Note: the PDK is modified. The flow below ran on IHP SG13G2 with a modified .lib file, in which the cells' delays, pin capacitances and power were randomly rescaled. The results are therefore not those of the original IHP SG13G2. The other PDK files (.lef, .gds, wire RC) are unchanged.

**config.mk**
```make
export PLATFORM = ihp-sg13g2
export DESIGN_NAME = fx2ft_sched
export DESIGN_NICKNAME = d
export VERILOG_FILES = /design/src/rtl/fx2ft_sched.sv
export SDC_FILE = /design/constraint.sdc
export NUM_CORES = 1
export LEC_CHECK = 0
export BUFFER_PORTS_ARGS = -buffer_cell sg13g2_buf_2
export CAP_MARGIN = 20
export CORE_UTILIZATION = 55
export DETAILED_ROUTE_END_ITERATION = 8
export LIB_FILES = /design/modified/sg13g2_stdcell_typ_1p20V_25C.lib
export PLACE_DENSITY = 0.9
export SLEW_MARGIN = 40
export SYNTH_ARGS = -nofsm -noshare
export SYNTH_HDL_FRONTEND = slang
export SYNTH_SLANG_ARGS = --single-unit
```
**constraint.sdc**
```tcl
create_clock -name clk -period 5.55 [get_ports clk]
set_input_delay 0.8325 -clock clk [delete_from_list [all_inputs] [get_ports clk]]
set_output_delay 0.8325 -clock clk [all_outputs]
set_load 0.05 [all_outputs]
```
**src/rtl/fx2ft_sched.sv**
```systemverilog
// fx2ft_sched: schedules N_REQ requesters onto one shared converter from signed
// Q1.22 fixed point to IEEE-754 single precision.
// Two-stage pipeline: S1 holds the captured operand and its tag; S2 drives out_*.
// Configuration macro FX2FT_ROUND_ROBIN_EN: when defined, a rotating priority
// pointer is used; when undefined, fixed priority applies and the lowest index wins.
module fx2ft_sched #(
    parameter int N_REQ = 4,
    parameter int TAG_W = $clog2(N_REQ)
) (
    input  logic                  clk,
    input  logic                  rst_n,
    input  logic [N_REQ-1:0]      req_valid,
    input  logic [24*N_REQ-1:0]   req_data,
    output logic [N_REQ-1:0]      req_ready,
    output logic                  out_valid,
    input  logic                  out_ready,
    output logic [31:0]           out_data,
    output logic [TAG_W-1:0]      out_tag
);

    logic              adv;
    logic              found;
    logic [TAG_W-1:0]  win;
    logic [TAG_W-1:0]  idx;
    logic [23:0]       win_data;

    logic              s1_valid;
    logic [23:0]       s1_data;
    logic [TAG_W-1:0]  s1_tag;

    logic              sign;
    logic [22:0]       mag;
    logic [4:0]        lead;
    logic [7:0]        expo;
    logic [22:0]       mant;
    logic [31:0]       conv;

`ifdef FX2FT_ROUND_ROBIN_EN
    logic [TAG_W-1:0]  ptr;
`endif

    // The whole pipe moves together unless a valid result is blocked at the output.
    assign adv = !out_valid || out_ready;

    // Grant search: first valid requester at or after the priority origin, wrapping.
    always_comb begin
        found    = 1'b0;
        win      = '0;
        win_data = '0;
        idx      = '0;
        for (int unsigned k = 0; k < N_REQ; k++) begin
`ifdef FX2FT_ROUND_ROBIN_EN
            idx = TAG_W'((32'(ptr) + k) % N_REQ);
`else
            idx = TAG_W'(k);
`endif
            if (!found && req_valid[idx]) begin
                found    = 1'b1;
                win      = idx;
                win_data = req_data[24*idx +: 24];
            end
        end
    end

    // Ready goes only to the winner, only when S1 can load, and never during reset.
    always_comb begin
        req_ready = '0;
        if (adv && found && rst_n) begin
            req_ready[win] = 1'b1;
        end
    end

`ifdef FX2FT_ROUND_ROBIN_EN
    // Priority pointer moves to the requester just after the one that handshook.
    always_ff @(posedge clk or negedge rst_n) begin
        if (!rst_n) begin
            ptr <= '0;
        end else if (adv && found) begin
            ptr <= (win == TAG_W'(N_REQ - 1)) ? '0 : win + TAG_W'(1);
        end
    end
`endif

    // S1: capture the granted operand and its tag, or go empty when nobody is granted.
    always_ff @(posedge clk or negedge rst_n) begin
        if (!rst_n) begin
            s1_valid <= 1'b0;
            s1_data  <= '0;
            s1_tag   <= '0;
        end else if (adv) begin
            s1_valid <= found;
            if (found) begin
                s1_data <= win_data;
                s1_tag  <= win;
            end
        end
    end

    // Converter: magnitude over 23 bits, normalise on the leading one, exact result.
    // Zero and the most-negative input have no leading one in 23 bits and are overridden.
    always_comb begin
        sign = s1_data[23];
        mag  = sign ? (~s1_data[22:0] + 23'd1) : s1_data[22:0];
        lead = '0;
        for (int unsigned b = 0; b < 23; b++) begin
            if (mag[b]) begin
                lead = 5'(b);
            end
        end
        expo = 8'd105 + {3'b000, lead};
        mant = 23'(mag << (5'd23 - lead));
        if (s1_data == 24'h000000) begin
            conv = '0;
        end else if (s1_data == 24'h800000) begin
            conv = 32'hC000_0000;
        end else begin
            conv = {sign, expo, mant};
        end
    end

    // S2: the output register, loaded from S1 whenever the pipe advances.
    always_ff @(posedge clk or negedge rst_n) begin
        if (!rst_n) begin
            out_valid <= 1'b0;
            out_data  <= '0;
            out_tag   <= '0;
        end else if (adv) begin
            out_valid <= s1_valid;
            if (s1_valid) begin
                out_data <= conv;
                out_tag  <= s1_tag;
            end
        end
    end

endmodule

```
**ihp-sg13g2_excerpts/config.mk**
```make
# Excerpt of ihp-sg13g2/config.mk
# The design's config.mk overrides what is set with ?=.
export DONT_USE_CELLS += \
sg13g2_lgcp_1 \
sg13g2_sighold \
sg13g2_slgcp_1 \
sg13g2_dfrbp_2
export MIN_ROUTING_LAYER    ?= Metal2
export MAX_ROUTING_LAYER    ?= Metal5
```
**ihp-sg13g2_excerpts/tech.lef**
```lef
# Excerpt of ihp-sg13g2/lef/sg13g2_tech.lef
LAYER Metal2
  TYPE ROUTING ;
  DIRECTION VERTICAL ;
  PITCH 0.48 ;
  WIDTH 0.20 ;
END Metal2
LAYER Metal3
  TYPE ROUTING ;
  DIRECTION HORIZONTAL ;
  PITCH 0.42 ;
  WIDTH 0.20 ;
END Metal3
LAYER Metal4
  TYPE ROUTING ;
  DIRECTION VERTICAL ;
  PITCH 0.48 ;
  WIDTH 0.20 ;
END Metal4
LAYER Metal5
  TYPE ROUTING ;
  DIRECTION HORIZONTAL ;
  PITCH 0.42 ;
  WIDTH 0.20 ;
END Metal5
# Excerpt of ihp-sg13g2/lef/sg13g2_stdcell.lef
SITE CoreSite
  CLASS CORE ;
  SIZE 0.48 BY 3.78 ;
END CoreSite
```
**ihp-sg13g2_excerpts/setRC.tcl**
```tcl
# Excerpt of ihp-sg13g2/setRC.tcl
# kohm/um and pF/um, for estimates until the routed wires are extracted.
set_layer_rc -layer Metal2 -resistance 2.53519E-03 -capacitance 1.69121E-04
set_layer_rc -layer Metal3 -resistance 1.54329E-03 -capacitance 1.82832E-04
set_layer_rc -layer Metal4 -resistance 6.31424E-04 -capacitance 1.66454E-04
set_layer_rc -layer Metal5 -resistance 6.84051E-04 -capacitance 8.57431E-05
set_wire_rc -signal -resistance 2.07259E-03 -capacitance 1.73072E-04
set_wire_rc -clock -resistance 2.48603E-03 -capacitance 1.44812E-04
```
**ihp-sg13g2_excerpts/modified/cells.lib**
```liberty
/* modified .lib (not the original values) */
/* An excerpt, not the whole library; the values are the modified ones that the flow read. It holds,
   for a selection of cell families, the type with the most instances after synthesis of the first
   run. It also covers part of the worst setup path after synthesis of the first run. Some of that
   path's arcs have their delay table, with only the index points near the path's slews and loads.
   Further tables are examples, with their first few index points only. Everything else is left out.
   */
/* /design/modified/sg13g2_stdcell_typ_1p20V_25C.lib (modified) */
library (sg13g2_stdcell_typ_1p20V_25C) {
  delay_model : table_lookup;
  capacitive_load_unit (1,pf);
  leakage_power_unit : "1pW";
  time_unit : "1ns";
  voltage_unit : "1V";
  input_threshold_pct_fall : 50;
  input_threshold_pct_rise : 50;
  nom_voltage : 1.2;
  output_threshold_pct_fall : 50;
  output_threshold_pct_rise : 50;
  slew_lower_threshold_pct_fall : 20;
  slew_lower_threshold_pct_rise : 20;
  slew_upper_threshold_pct_fall : 80;
  slew_upper_threshold_pct_rise : 80;
  power_lut_template (POWER_7x7ds1) {
    variable_1 : input_transition_time;
    variable_2 : total_output_net_capacitance;
  }
  lu_table_template (TIMING_DELAY_7x7ds1) {
    variable_1 : input_net_transition;
    variable_2 : total_output_net_capacitance;
  }
  power_lut_template (passive_POWER_7x1ds1) {
    variable_1 : input_transition_time;
  }
  cell (sg13g2_a21oi_1) {
    area : 9.072;
    cell_leakage_power : 127.069;
    pin (Y) {
      direction : "output";
      function : "!((A1*A2)+B1)";
      timing () {
        related_pin : "A1";
        timing_sense : negative_unate;
        timing_type : combinational;
        cell_rise (TIMING_DELAY_7x7ds1) {
          index_1 ("0.0186, 0.0966");
          index_2 ("0.001, 0.0234");
          values ( \
            "0.0534776, 0.203721", \
            "0.0828185, 0.240725" \
          );
        }
      }
      internal_power () {
        related_pin : "B1";
        rise_power (POWER_7x7ds1) {
          index_1 ("0.0186, 0.0966");
          index_2 ("0.001, 0.0234, 0.039");
          values ( \
            "0.00209454, 0.00251245, 0.00247389", \
            "0.00203902, 0.00228001, 0.00232487" \
          );
        }
      }
    }
    pin (A1) {
      direction : "input";
      capacitance : 0.00349615;
    }
    pin (A2) {
      direction : "input";
      capacitance : 0.00353741;
    }
    pin (B1) {
      direction : "input";
      capacitance : 0.00333882;
    }
  }
  cell (sg13g2_and2_1) {
    area : 9.072;
    cell_leakage_power : 126.601;
    pin (X) {
      direction : "output";
      function : "(A*B)";
      timing () {
        related_pin : "A";
        timing_sense : positive_unate;
        timing_type : combinational;
        cell_rise (TIMING_DELAY_7x7ds1) {
          index_1 ("0.0186, 0.0966");
          index_2 ("0.001, 0.0234");
          values ( \
            "0.0755791, 0.153993", \
            "0.112275, 0.191799" \
          );
        }
      }
    }
    pin (A) {
      direction : "input";
      capacitance : 0.00289852;
    }
    pin (B) {
      direction : "input";
      capacitance : 0.00289118;
    }
  }
  cell (sg13g2_buf_1) {
    area : 7.2576;
    cell_leakage_power : 119.142;
    pin (X) {
      direction : "output";
      function : "A";
      timing () {
        related_pin : "A";
        timing_sense : positive_unate;
        timing_type : combinational;
        cell_rise (TIMING_DELAY_7x7ds1) {
          index_1 ("0.0186, 0.0966");
          index_2 ("0.0234, 0.039");
          values ( \
            "0.0887925, 0.122346", \
            "0.114906, 0.148514" \
          );
        }
        cell_fall (TIMING_DELAY_7x7ds1) {
          index_1 ("0.0186, 0.0966");
          index_2 ("0.0234, 0.039");
          values ( \
            "0.0830761, 0.109936", \
            "0.109445, 0.136355" \
          );
        }
      }
    }
    pin (A) {
      direction : "input";
      capacitance : 0.00228602;
    }
  }
  cell (sg13g2_dfrbpq_1) {
    area : 48.9888;
    cell_leakage_power : 694.302;
    pin (Q) {
      direction : "output";
      function : "IQ";
      timing () {
        related_pin : "CLK";
        timing_sense : non_unate;
        timing_type : rising_edge;
        cell_rise (TIMING_DELAY_7x7ds1) {
          index_1 ("0.0186, 0.0966");
          index_2 ("0.001, 0.0234, 0.039");
          values ( \
            "0.103166, 0.146227, 0.174816", \
            "0.127963, 0.171403, 0.200068" \
          );
        }
      }
    }
    pin (CLK) {
      direction : "input";
      capacitance : 0.00304665;
      internal_power () {
        rise_power (passive_POWER_7x1ds1) {
          index_1 ("0.0186, 0.0966, 0.174");
          values ( \
            "0.0112677, 0.0108737, 0.0109006" \
          );
        }
      }
    }
    pin (D) {
      direction : "input";
      capacitance : 0.00156158;
    }
    pin (RESET_B) {
      direction : "input";
      capacitance : 0.00559533;
    }
    ff (IQ,IQN) {
      clear : "RESET_B'";
      clocked_on : "CLK";
      next_state : "D";
    }
  }
  cell (sg13g2_inv_1) {
    area : 5.4432;
    cell_leakage_power : 108.366;
    pin (Y) {
      direction : "output";
      function : "!(A)";
      timing () {
        related_pin : "A";
        timing_sense : negative_unate;
        timing_type : combinational;
        cell_fall (TIMING_DELAY_7x7ds1) {
          index_1 ("0.0966, 0.174");
          index_2 ("0.0234, 0.039");
          values ( \
            "0.0836735, 0.110392", \
            "0.107845, 0.139282" \
          );
        }
      }
    }
    pin (A) {
      direction : "input";
      capacitance : 0.00272408;
    }
  }
  cell (sg13g2_mux2_1) {
    area : 18.144;
    cell_leakage_power : 376.899;
    pin (X) {
      direction : "output";
      function : "(!S*A0)+(S*A1)";
      timing () {
        related_pin : "A0";
        timing_sense : positive_unate;
        timing_type : combinational;
        cell_rise (TIMING_DELAY_7x7ds1) {
          index_1 ("0.0186, 0.0966");
          index_2 ("0.001, 0.0234");
          values ( \
            "0.0567666, 0.107509", \
            "0.0822841, 0.133266" \
          );
        }
      }
      internal_power () {
        related_pin : "S";
        rise_power (POWER_7x7ds1) {
          index_1 ("0.0186, 0.0966");
          index_2 ("0.001, 0.0234");
          values ( \
            "0.00798756, 0.00832249", \
            "0.00790718, 0.00822512" \
          );
        }
      }
    }
    pin (A0) {
      direction : "input";
      capacitance : 0.00280836;
    }
    pin (A1) {
      direction : "input";
      capacitance : 0.00291346;
    }
    pin (S) {
      direction : "input";
      capacitance : 0.00510081;
    }
  }
  cell (sg13g2_nand2_1) {
    area : 7.2576;
    cell_leakage_power : 98.3072;
    pin (Y) {
      direction : "output";
      function : "!(A*B)";
      timing () {
        related_pin : "A";
        timing_sense : negative_unate;
        timing_type : combinational;
        cell_rise (TIMING_DELAY_7x7ds1) {
          index_1 ("0.0186, 0.0966, 0.174");
          index_2 ("0.001, 0.0234");
          values ( \
            "0.0204462, 0.0781743", \
            "0.039335, 0.116562", \
            "0.0487614, 0.146977" \
          );
        }
      }
    }
    pin (A) {
      direction : "input";
      capacitance : 0.00334768;
    }
    pin (B) {
      direction : "input";
      capacitance : 0.00345462;
    }
  }
  cell (sg13g2_nor2_1) {
    area : 7.2576;
    cell_leakage_power : 124.385;
    pin (Y) {
      direction : "output";
      function : "!(A+B)";
    }
    pin (A) {
      direction : "input";
      capacitance : 0.00370963;
    }
    pin (B) {
      direction : "input";
      capacitance : 0.00356125;
    }
  }
  cell (sg13g2_nor4_1) {
    area : 10.8864;
    pin (Y) {
      direction : "output";
      function : "!(A+B+C+D)";
      timing () {
        related_pin : "C";
        timing_sense : negative_unate;
        timing_type : combinational;
        cell_rise (TIMING_DELAY_7x7ds1) {
          index_1 ("0.0186, 0.0966, 0.174");
          index_2 ("0.039, 0.0648");
          values ( \
            "0.476638, 0.739954", \
            "0.499671, 0.763648", \
            "0.521093, 0.785609" \
          );
        }
      }
    }
    pin (A) {
      direction : "input";
      capacitance : 0.00364383;
    }
    pin (B) {
      direction : "input";
      capacitance : 0.00366366;
    }
    pin (C) {
      direction : "input";
      capacitance : 0.00362624;
    }
    pin (D) {
      direction : "input";
      capacitance : 0.00345576;
    }
  }
  cell (sg13g2_o21ai_1) {
    area : 9.072;
    cell_leakage_power : 181.095;
    pin (Y) {
      direction : "output";
      function : "!((A1+A2)*B1)";
      timing () {
        related_pin : "A1";
        timing_sense : negative_unate;
        timing_type : combinational;
        cell_rise (TIMING_DELAY_7x7ds1) {
          index_1 ("0.0186, 0.0966");
          index_2 ("0.001, 0.0234");
          values ( \
            "0.0655047, 0.219154", \
            "0.0934413, 0.250911" \
          );
        }
      }
    }
    pin (A1) {
      direction : "input";
      capacitance : 0.00407958;
    }
    pin (A2) {
      direction : "input";
      capacitance : 0.00404213;
    }
    pin (B1) {
      direction : "input";
      capacitance : 0.00388365;
    }
  }
  cell (sg13g2_or2_1) {
    area : 9.072;
    cell_leakage_power : 130.98;
    pin (X) {
      direction : "output";
      function : "(A+B)";
      timing () {
        related_pin : "A";
        timing_sense : positive_unate;
        timing_type : combinational;
        cell_rise (TIMING_DELAY_7x7ds1) {
          index_1 ("0.0186, 0.0966");
          index_2 ("0.001, 0.0234");
          values ( \
            "0.0484754, 0.105213", \
            "0.0804361, 0.137624" \
          );
        }
      }
    }
    pin (A) {
      direction : "input";
      capacitance : 0.00330813;
    }
    pin (B) {
      direction : "input";
      capacitance : 0.00307814;
    }
  }
  cell (sg13g2_tielo) {
    area : 7.2576;
    cell_leakage_power : 57.848;
    pin (L_LO) {
      direction : "output";
      function : "0";
    }
  }
  cell (sg13g2_xnor2_1) {
    area : 14.5152;
    cell_leakage_power : 260.988;
    pin (Y) {
      direction : "output";
      function : "!(A^B)";
      timing () {
        related_pin : "A";
        timing_sense : non_unate;
        timing_type : combinational;
        cell_rise (TIMING_DELAY_7x7ds1) {
          index_1 ("0.0186, 0.0966, 0.174");
          index_2 ("0.001, 0.0234");
          values ( \
            "0.0402531, 0.137947", \
            "0.060634, 0.161751", \
            "0.0732949, 0.182312" \
          );
        }
      }
    }
    pin (A) {
      direction : "input";
      capacitance : 0.00747698;
    }
    pin (B) {
      direction : "input";
      capacitance : 0.00676745;
    }
  }
}
```
Results with the modified .lib:
## The excerpt's cells in the synthesized netlist of the first run

Cells by type:

| library cell | count | area (um^2) |
|---|---|---|
| a21oi_1 | 94 | 852.8 |
| nand2_1 | 77 | 558.8 |
| nor2_1 | 74 | 537.1 |
| buf_1 | 70 | 508.0 |
| dfrbpq_1 | 60 | 2939.3 |
| o21ai_1 | 60 | 544.3 |
| inv_1 | 32 | 174.2 |
| mux2_1 | 31 | 562.5 |
| xnor2_1 | 21 | 304.8 |
| and2_1 | 19 | 172.4 |
| or2_1 | 16 | 145.2 |
| nor4_1 | 7 | 76.2 |
| tielo | 1 | 7.3 |
| types not in the excerpt (19) | 238 | 2760.4 |
| total | 800 | 10143.2 |

## Worst setup path after synthesis of the first run, arc by arc

OpenSTA, ideal clock, no wires.

- Path type: input -> output
- Arrival at the input port: 0.8325 ns

Arc by arc:

| library cell | arc | edges | input transition (ns) | load (pF) | cell delay (ns) | arrival at the output (ns) |
|---|---|---|---|---|---|---|
| buf_1 | A to X | rise to rise | 0.0000 | 0.0290 | 0.0946 | 0.9271 |
| inv_1 | A to Y | rise to fall | 0.0971 | 0.0244 | 0.0856 | 1.0126 |
| buf_1 | A to X | fall to fall | 0.0651 | 0.0336 | 0.1163 | 1.1290 |
| nor4_1 | C to Y | fall to rise | 0.0850 | 0.0500 | 0.6087 | 1.7377 |

- Data arrival time: 1.7377 ns
- Data required time: 4.7175 ns
- Slack: 2.9798 ns

Results with the modified .lib:
==> results.cfg, run 1 <==
[run_status]
outcome = finished with violations
violations = max-fanout violations

[placed_design]
place_area_sq_um = 11410
portBuffers = 140
place_hpwl_microns = 19870
place_ws_ns = 2.654
place_congestion = 0.6054

[clock_tree]
cts_sinks = 60
cts_buffers = 17
cts_resized = 0
cts_setup_buffers = 0
cts-hold-fix-buffers = 0
htreeDepth = 4
clk_pin_slew_ns = 0.02
clk_latency_ns = 0.25
cts_tree = built
root_buffer = buf_4
cts_max_path_buffers = 2

[synth]
synthSimpleGateAreaFrac_pct = 27.51
synth_flop_cell = dfrbpq_1
syn-num-nets = 903
ys_types = 32
syn_avg_cell_area_sq_um = 12.68
ys_seq_area_share_pct = 28.98
synth_seq_cells = 60
synth_comb_area_leader = simple AND/OR/NAND/NOR gates
synth_xor_area_share_pct = 4.436
synth.cell_area_sq_um = 10140
synthMuxAreaShare_pct = 6.297
synth-compound-area-share_pct = 24.12
syn_inst = 800
yosysWarnings = 1

[critical_path]
critical_path.cell_chain = nor4_2 > nand3_1 > o21ai_1 > a22oi_1 > a221oi_1 > o21ai_1 > buf_1 > buf_1 > buf_1 > buf_1 > and2_1 > a21oi_1 > mux2_1 > nand3_1 > a21o_1 > nand3_1
path_common_cell = buf_1
start_kind = register
crit_path_end_kind = register
cp_data_required_time_ns = 5.72
slowest_stage = a221oi_1
arrival_ns = 3.12
cp_max_fo = 8
path_class = reg2reg
slowest_delay_ns = 0.39

[power]
powerDensity_nw_per_um2 = 182.6
ir_drop_v = 0.006289
total_power_uw = 2160
leakage_uw = 0.4791

[grt]
grt_pass1_wl_microns = 38920
grt_util_all_layers_pct = 11.38
grt_pass1_vias = 6355
antenna_found_initial = 0
grt_start_max_net_pins = 17
grt_overflow = 0

[floorplanning]
start_util_pct = 56.65
dieWidth_microns = 170.8
fp-row-count = 35
coreArea_sq_um = 17910
die_area_sq_um = 29180
n_tap_cell = 0
ios = 142
die_h_microns = 170.8

[timing]
post-route-period-util_pct = 53.09
max-slew-margin-rel_pct = 78.89
final-hold-violation-count = 0
setup_slack_ns = 2.604
finalSetupViolations = 0
rsz0062_at_grt = false
max_freq_ghz = 0.3394
layout_min_cycle_time_ns = 2.946
drv_fanout = 1
fin_setup_tns_ns = 0
slew_violations = 0
worst_pin_slew_ns = 0.5292
skew_ns = 0.01091

[routing]
drt_iter0_markers = 533
routed_wl_microns = 24560
post_drt_wl_per_cell_microns = 25.37
metal4_length_microns = 1717
wl_metal3_microns = 11870
drtPass1Iterations = 5
route.detailed.drc = 0
highest_layer = Metal5
metal2_length_microns = 10930
vias = 6516
ant_nets = 0
routed_via_density = 6.731

[job]
cap_violations = 0

[layout]
final_layout_size_suffix_gt1_share_pct = 16.63
mostFrequentLayoutCells = buf_2, buf_1, a21oi_1
area_growth_pct = 16.60
fillers = 949
final_net_count = 1069
final_area_sq_um = 11830
layout_commonest_cell = buf_2
final_util_pct = 66.05
diodes = 0

[hold_path]
hold_path.class = reg2reg
-- where the power goes --
part | switching, uW | internal (uW)
Sequential | 57.1 | 762
Clock | 134 | 148
Combinational | 709 | 349
-- layer usage --
| metal | vias up | GRT usage (%) |
|---|---|---|
| Metal1 | 3208 | - |
| Metal2 | 2991 | 26.73 |
| Metal3 | 309 | 19.19 |
| Metal4 | 8 | 0.3438 |
| Metal5 | - | 0 |
-- cells by family (layout without fill, tap and decap cells) --
family,after synthesis,after routing
AO/OA/AOI/OAI,236,236
AND/OR/NAND/NOR,318,318
other,1,1
XOR/XNOR,31,31
multiplexers,33,33
buffers and inverters,121,289
flip-flops,60,60
-- layout make-up --
class | instances | area, sq um | area share (%)
Sequential cell | 60 | 2939 | 24.85
Multi-Input combinational cell | 618 | 6327 | 53.49
Clock inverter | 4 | 21.77 | 0.1841
Clock buffer | 17 | 391.9 | 3.313
Tie cell | 1 | 7.258 | 0.06136
Inverter | 32 | 174.2 | 1.473
Timing Repair Buffer | 236 | 1967 | 16.63
-- flip-flops by register name, indices dropped and copies added (netlist names) --
register and flops:
out_data 30, out_tag 2, out_valid 1, s1_data 24, s1_tag 2, s1_valid 1
-- worst max-delay path, delay by kind of cell, from the launching register on --
| family | cells | cell delay (ns) |
|---|---|---|
| AND/OR/NAND/NOR | 5 | 0.89 |
| flip-flops | 1 | 0.16 |
| buffers and inverters | 4 | 0.51 |
| AO/OA/AOI/OAI | 6 | 1.19 |
| multiplexers | 1 | 0.13 |
-- final timing paths --
| kind | startpoint | end | slack (ns) | depth (start not counted) |
|---|---|---|---|---|
| max | s1_data[1] | out_data[18] | 2.60 | 16 |
| min | out_data[23] | out_data[23] | 0.21 | 2 |
| max reg2reg | s1_data[1] | out_data[18] | 2.60 | 16 |
| min reg2reg | out_data[23] | out_data[23] | 0.21 | 2 |
| max in group asynchronous | rst_n | s1_data[8] | 3.97 | 6 |
| min in group asynchronous | rst_n | out_data[4] | 0.86 | 2 |
-- synthesized netlist by cell type, types with 5 or more instances --
cell,n,share of area [%]
a21oi_1,94,8.4
nand2_1,77,5.5
nor2_1,74,5.3
buf_1,70,5.0
dfrbpq_1,60,29
o21ai_1,60,5.4
nand3_1,47,4.2
a221oi_1,35,5.0
inv_1,32,1.7
mux2_1,31,5.5
a22oi_1,30,3.2
xnor2_1,21,3.0
and2_1,19,1.7
nand4_1,19,2.0
a21o_1,17,2.1
buf_2,16,1.4
or2_1,16,1.4
nor3_1,14,1.3
nand2b_1,13,1.2
xor2_1,10,1.4
nor2b_1,7,0.63
nor4_1,7,0.75
and3_1,6,0.75
nand3b_1,5,0.63
-- stage by stage --
stage                     cells  hold WS (ns)
after CTS                   968        0.2075
final                       968        0.2052
after detailed placement    947        0.2034
after global routing        968        0.2132
after global placement      947        0.1995
after floorplan             800        0.2026
No activity file was read; power rests on OpenSTA's default activity.
==> inputs of run 2 (changes only) <==
- clock period: 5.55 -> 2.9 ns (I/O delays scaled with it)
Results with the modified .lib:
==> run 2 against run 1 <==
Compared with the run above: the flow still finishes with violations (max-fanout violations); clock power rose by 93%; sequential power rose by 92%; die area did not move; clock-buffer cell count did not move; combinational power rose by 93%.
==> results.cfg, run 2 (synthesis gave the netlist of run 1 again) <==
[critical_path]
critPathBufInv = 4
worstRegToRegCells = 15
reg2reg_to = out_data[22]
path_common_cell = buf_1
arrival_ns = 2.72
path_class = reg2reg
cp_data_required_time_ns = 3.06
critical_path.cell_chain = buf_1 > nor4_2 > buf_1 > nand3_1 > buf_1 > o21ai_1 > nor2b_1 > nand4_1 > a21oi_1 > o21ai_1 > and2_1 > buf_1 > o21ai_1 > a21oi_1 > a22oi_1
cp_max_fo = 8
crit_start = s1_data[0]
crit_path_end_kind = register
cp.depth = 15
slowest_delay_ns = 0.25
reg2reg_slack_ns = 0.34
reg2reg_from = s1_data[0]
crit_end = out_data[22]
slowest_stage = o21ai_1
start_kind = register
critPathTopFamily = compound AO/OA/AOI/OAI gates

[placed_design]
place_area_sq_um = 11500
place_congestion = 0.6088
place_hpwl_microns = 20720
dp.cells = 959
portBuffers = 140

[floorplanning]
die_h_microns = 170.8
ios = 142
fp-row-count = 35
coreArea_sq_um = 17910
start_util_pct = 56.65
die_area_sq_um = 29180
dieWidth_microns = 170.8
n_tap_cell = 0

[clock_tree]
cts_resized = 0
root_buffer = buf_4
clk_pin_slew_ns = 0.02
cts_buffers = 17
cts_tree = built
htreeDepth = 4
cts_setup_buffers = 0
cts-hold-fix-buffers = 0
clk_latency_ns = 0.25
cts_max_path_buffers = 2
cts_sinks = 60

[timing]
post-route-period-util_pct = 88.26
max_freq_ghz = 0.3907
slew_violations = 0
layout_min_cycle_time_ns = 2.560
max-slew-margin-rel_pct = 85.06
holdWs_ns = 0.2049
final-hold-violation-count = 0
worst_pin_slew_ns = 0.3746
drv_fanout = 1
rsz0062_at_grt = false
finalSetupViolations = 0
fin_setup_tns_ns = 0
skew_ns = 0.009855

[power]
comb_power_share_pct = 49.3
p_seq_share_pct = 37.6
power_frac_clock_pct = 13.1
switchingPower_uw = 1748
ir_drop_v = 0.008387
p_sw_share_pct = 41.96
intPower_uw = 2417
leakage_uw = 0.4790
total_power_uw = 4166
powerDensity_nw_per_um2 = 349.6

[routing]
post_drt_wl_per_cell_microns = 26.16
routed_wl_microns = 25640
route.detailed.drc = 0
routed_via_density = 6.747
drtPass1Iterations = 5
ant_nets = 0
vias = 6612
metal2_length_microns = 11500
metal4_length_microns = 2101
drt_iter0_markers = 576
wl_metal3_microns = 12010

[layout]
mostFrequentLayoutCells = buf_2, buf_1, a21oi_1
final_net_count = 1081
top_regs = out_data (30), s1_data (24)
area_growth_pct = 17.47
final_area_sq_um = 11920
largest_register_ffs = 30
diodes = 0
top_register = out_data
final_layout_size_suffix_gt1_share_pct = 16.53
layout_commonest_cell = buf_2
layout.cells.non_filler = 980

[hold_path]
hold_path.class = reg2reg
min_from = out_data[26]

[grt]
grt_start_max_net_pins = 17
grt_pass1_vias = 6403
grt_pass1_wl_microns = 40630
antenna_found_initial = 0
grt_overflow = 0
grt_util_all_layers_pct = 12.04

[run_status]
outcome = finished with violations
violations = max-fanout violations

[job]
cap_violations = 0
-- run 2: area by class of cell --
| class | instances | area, sq um |
|---|---|---|
| Fill cell | 934 | 5991 |
| Sequential cell | 60 | 2939 |
| Clock buffer | 17 | 391.9 |
| Timing Repair Buffer | 248 | 2056 |
| Tie cell | 1 | 7.258 |
| Multi-Input combinational cell | 618 | 6327 |
| Inverter | 32 | 174.2 |
| Clock inverter | 4 | 21.77 |
-- run 2: how the worst min path moves through the flow --
stage | cells after the start | slack (ns) | to
floorplan | 1 | 0.20 | out_valid
global placement | 2 | 0.20 | out_data[31]
detailed placement | 2 | 0.20 | out_data[26]
CTS | 2 | 0.21 | out_data[26]
global route | 2 | 0.22 | out_data[9]
finish | 2 | 0.20 | out_data[26]
-- run 2: through the flow --
step / utilization, % / worst slack [ns]
2_1_floorplan: - / 0.7697
3_3_place_gp: 64.24 / 0.4979
3_5_place_dp: 64.24 / 0.4245
4_1_cts: 66.55 / 0.4121
5_1_grt: 66.55 / 0.05395
6_report: 66.55 / 0.3404
-- run 2: worst reg2reg max path, delay by kind of cell, from the launching register on --
family	cells	stage delay (ns)
and+or+nand+nor	5	0.75
AOI/OAI and AO/OA	6	1.06
DFF	1	0.12
buffers and inverters	4	0.54
-- run 2: per-layer routing --
layer / global-route usage (%) / part of all wire [%]
Metal2: 29.41 / 45
Metal5: 0 / 0.066
Metal3: 19.21 / 47
Metal4: 0.6563 / 8.2
-- run 2: power groups by stage --
stage          Clock (uW)  Sequential, uW  Combinational [uW]
4_1_cts               552            1570                2030
5_1_grt               593            1590                2220
2_1_floorplan           0            1820                1270
6_report              545            1570                2050
3_5_place_dp            0            1580                2010
3_3_place_gp            0            1570                1970
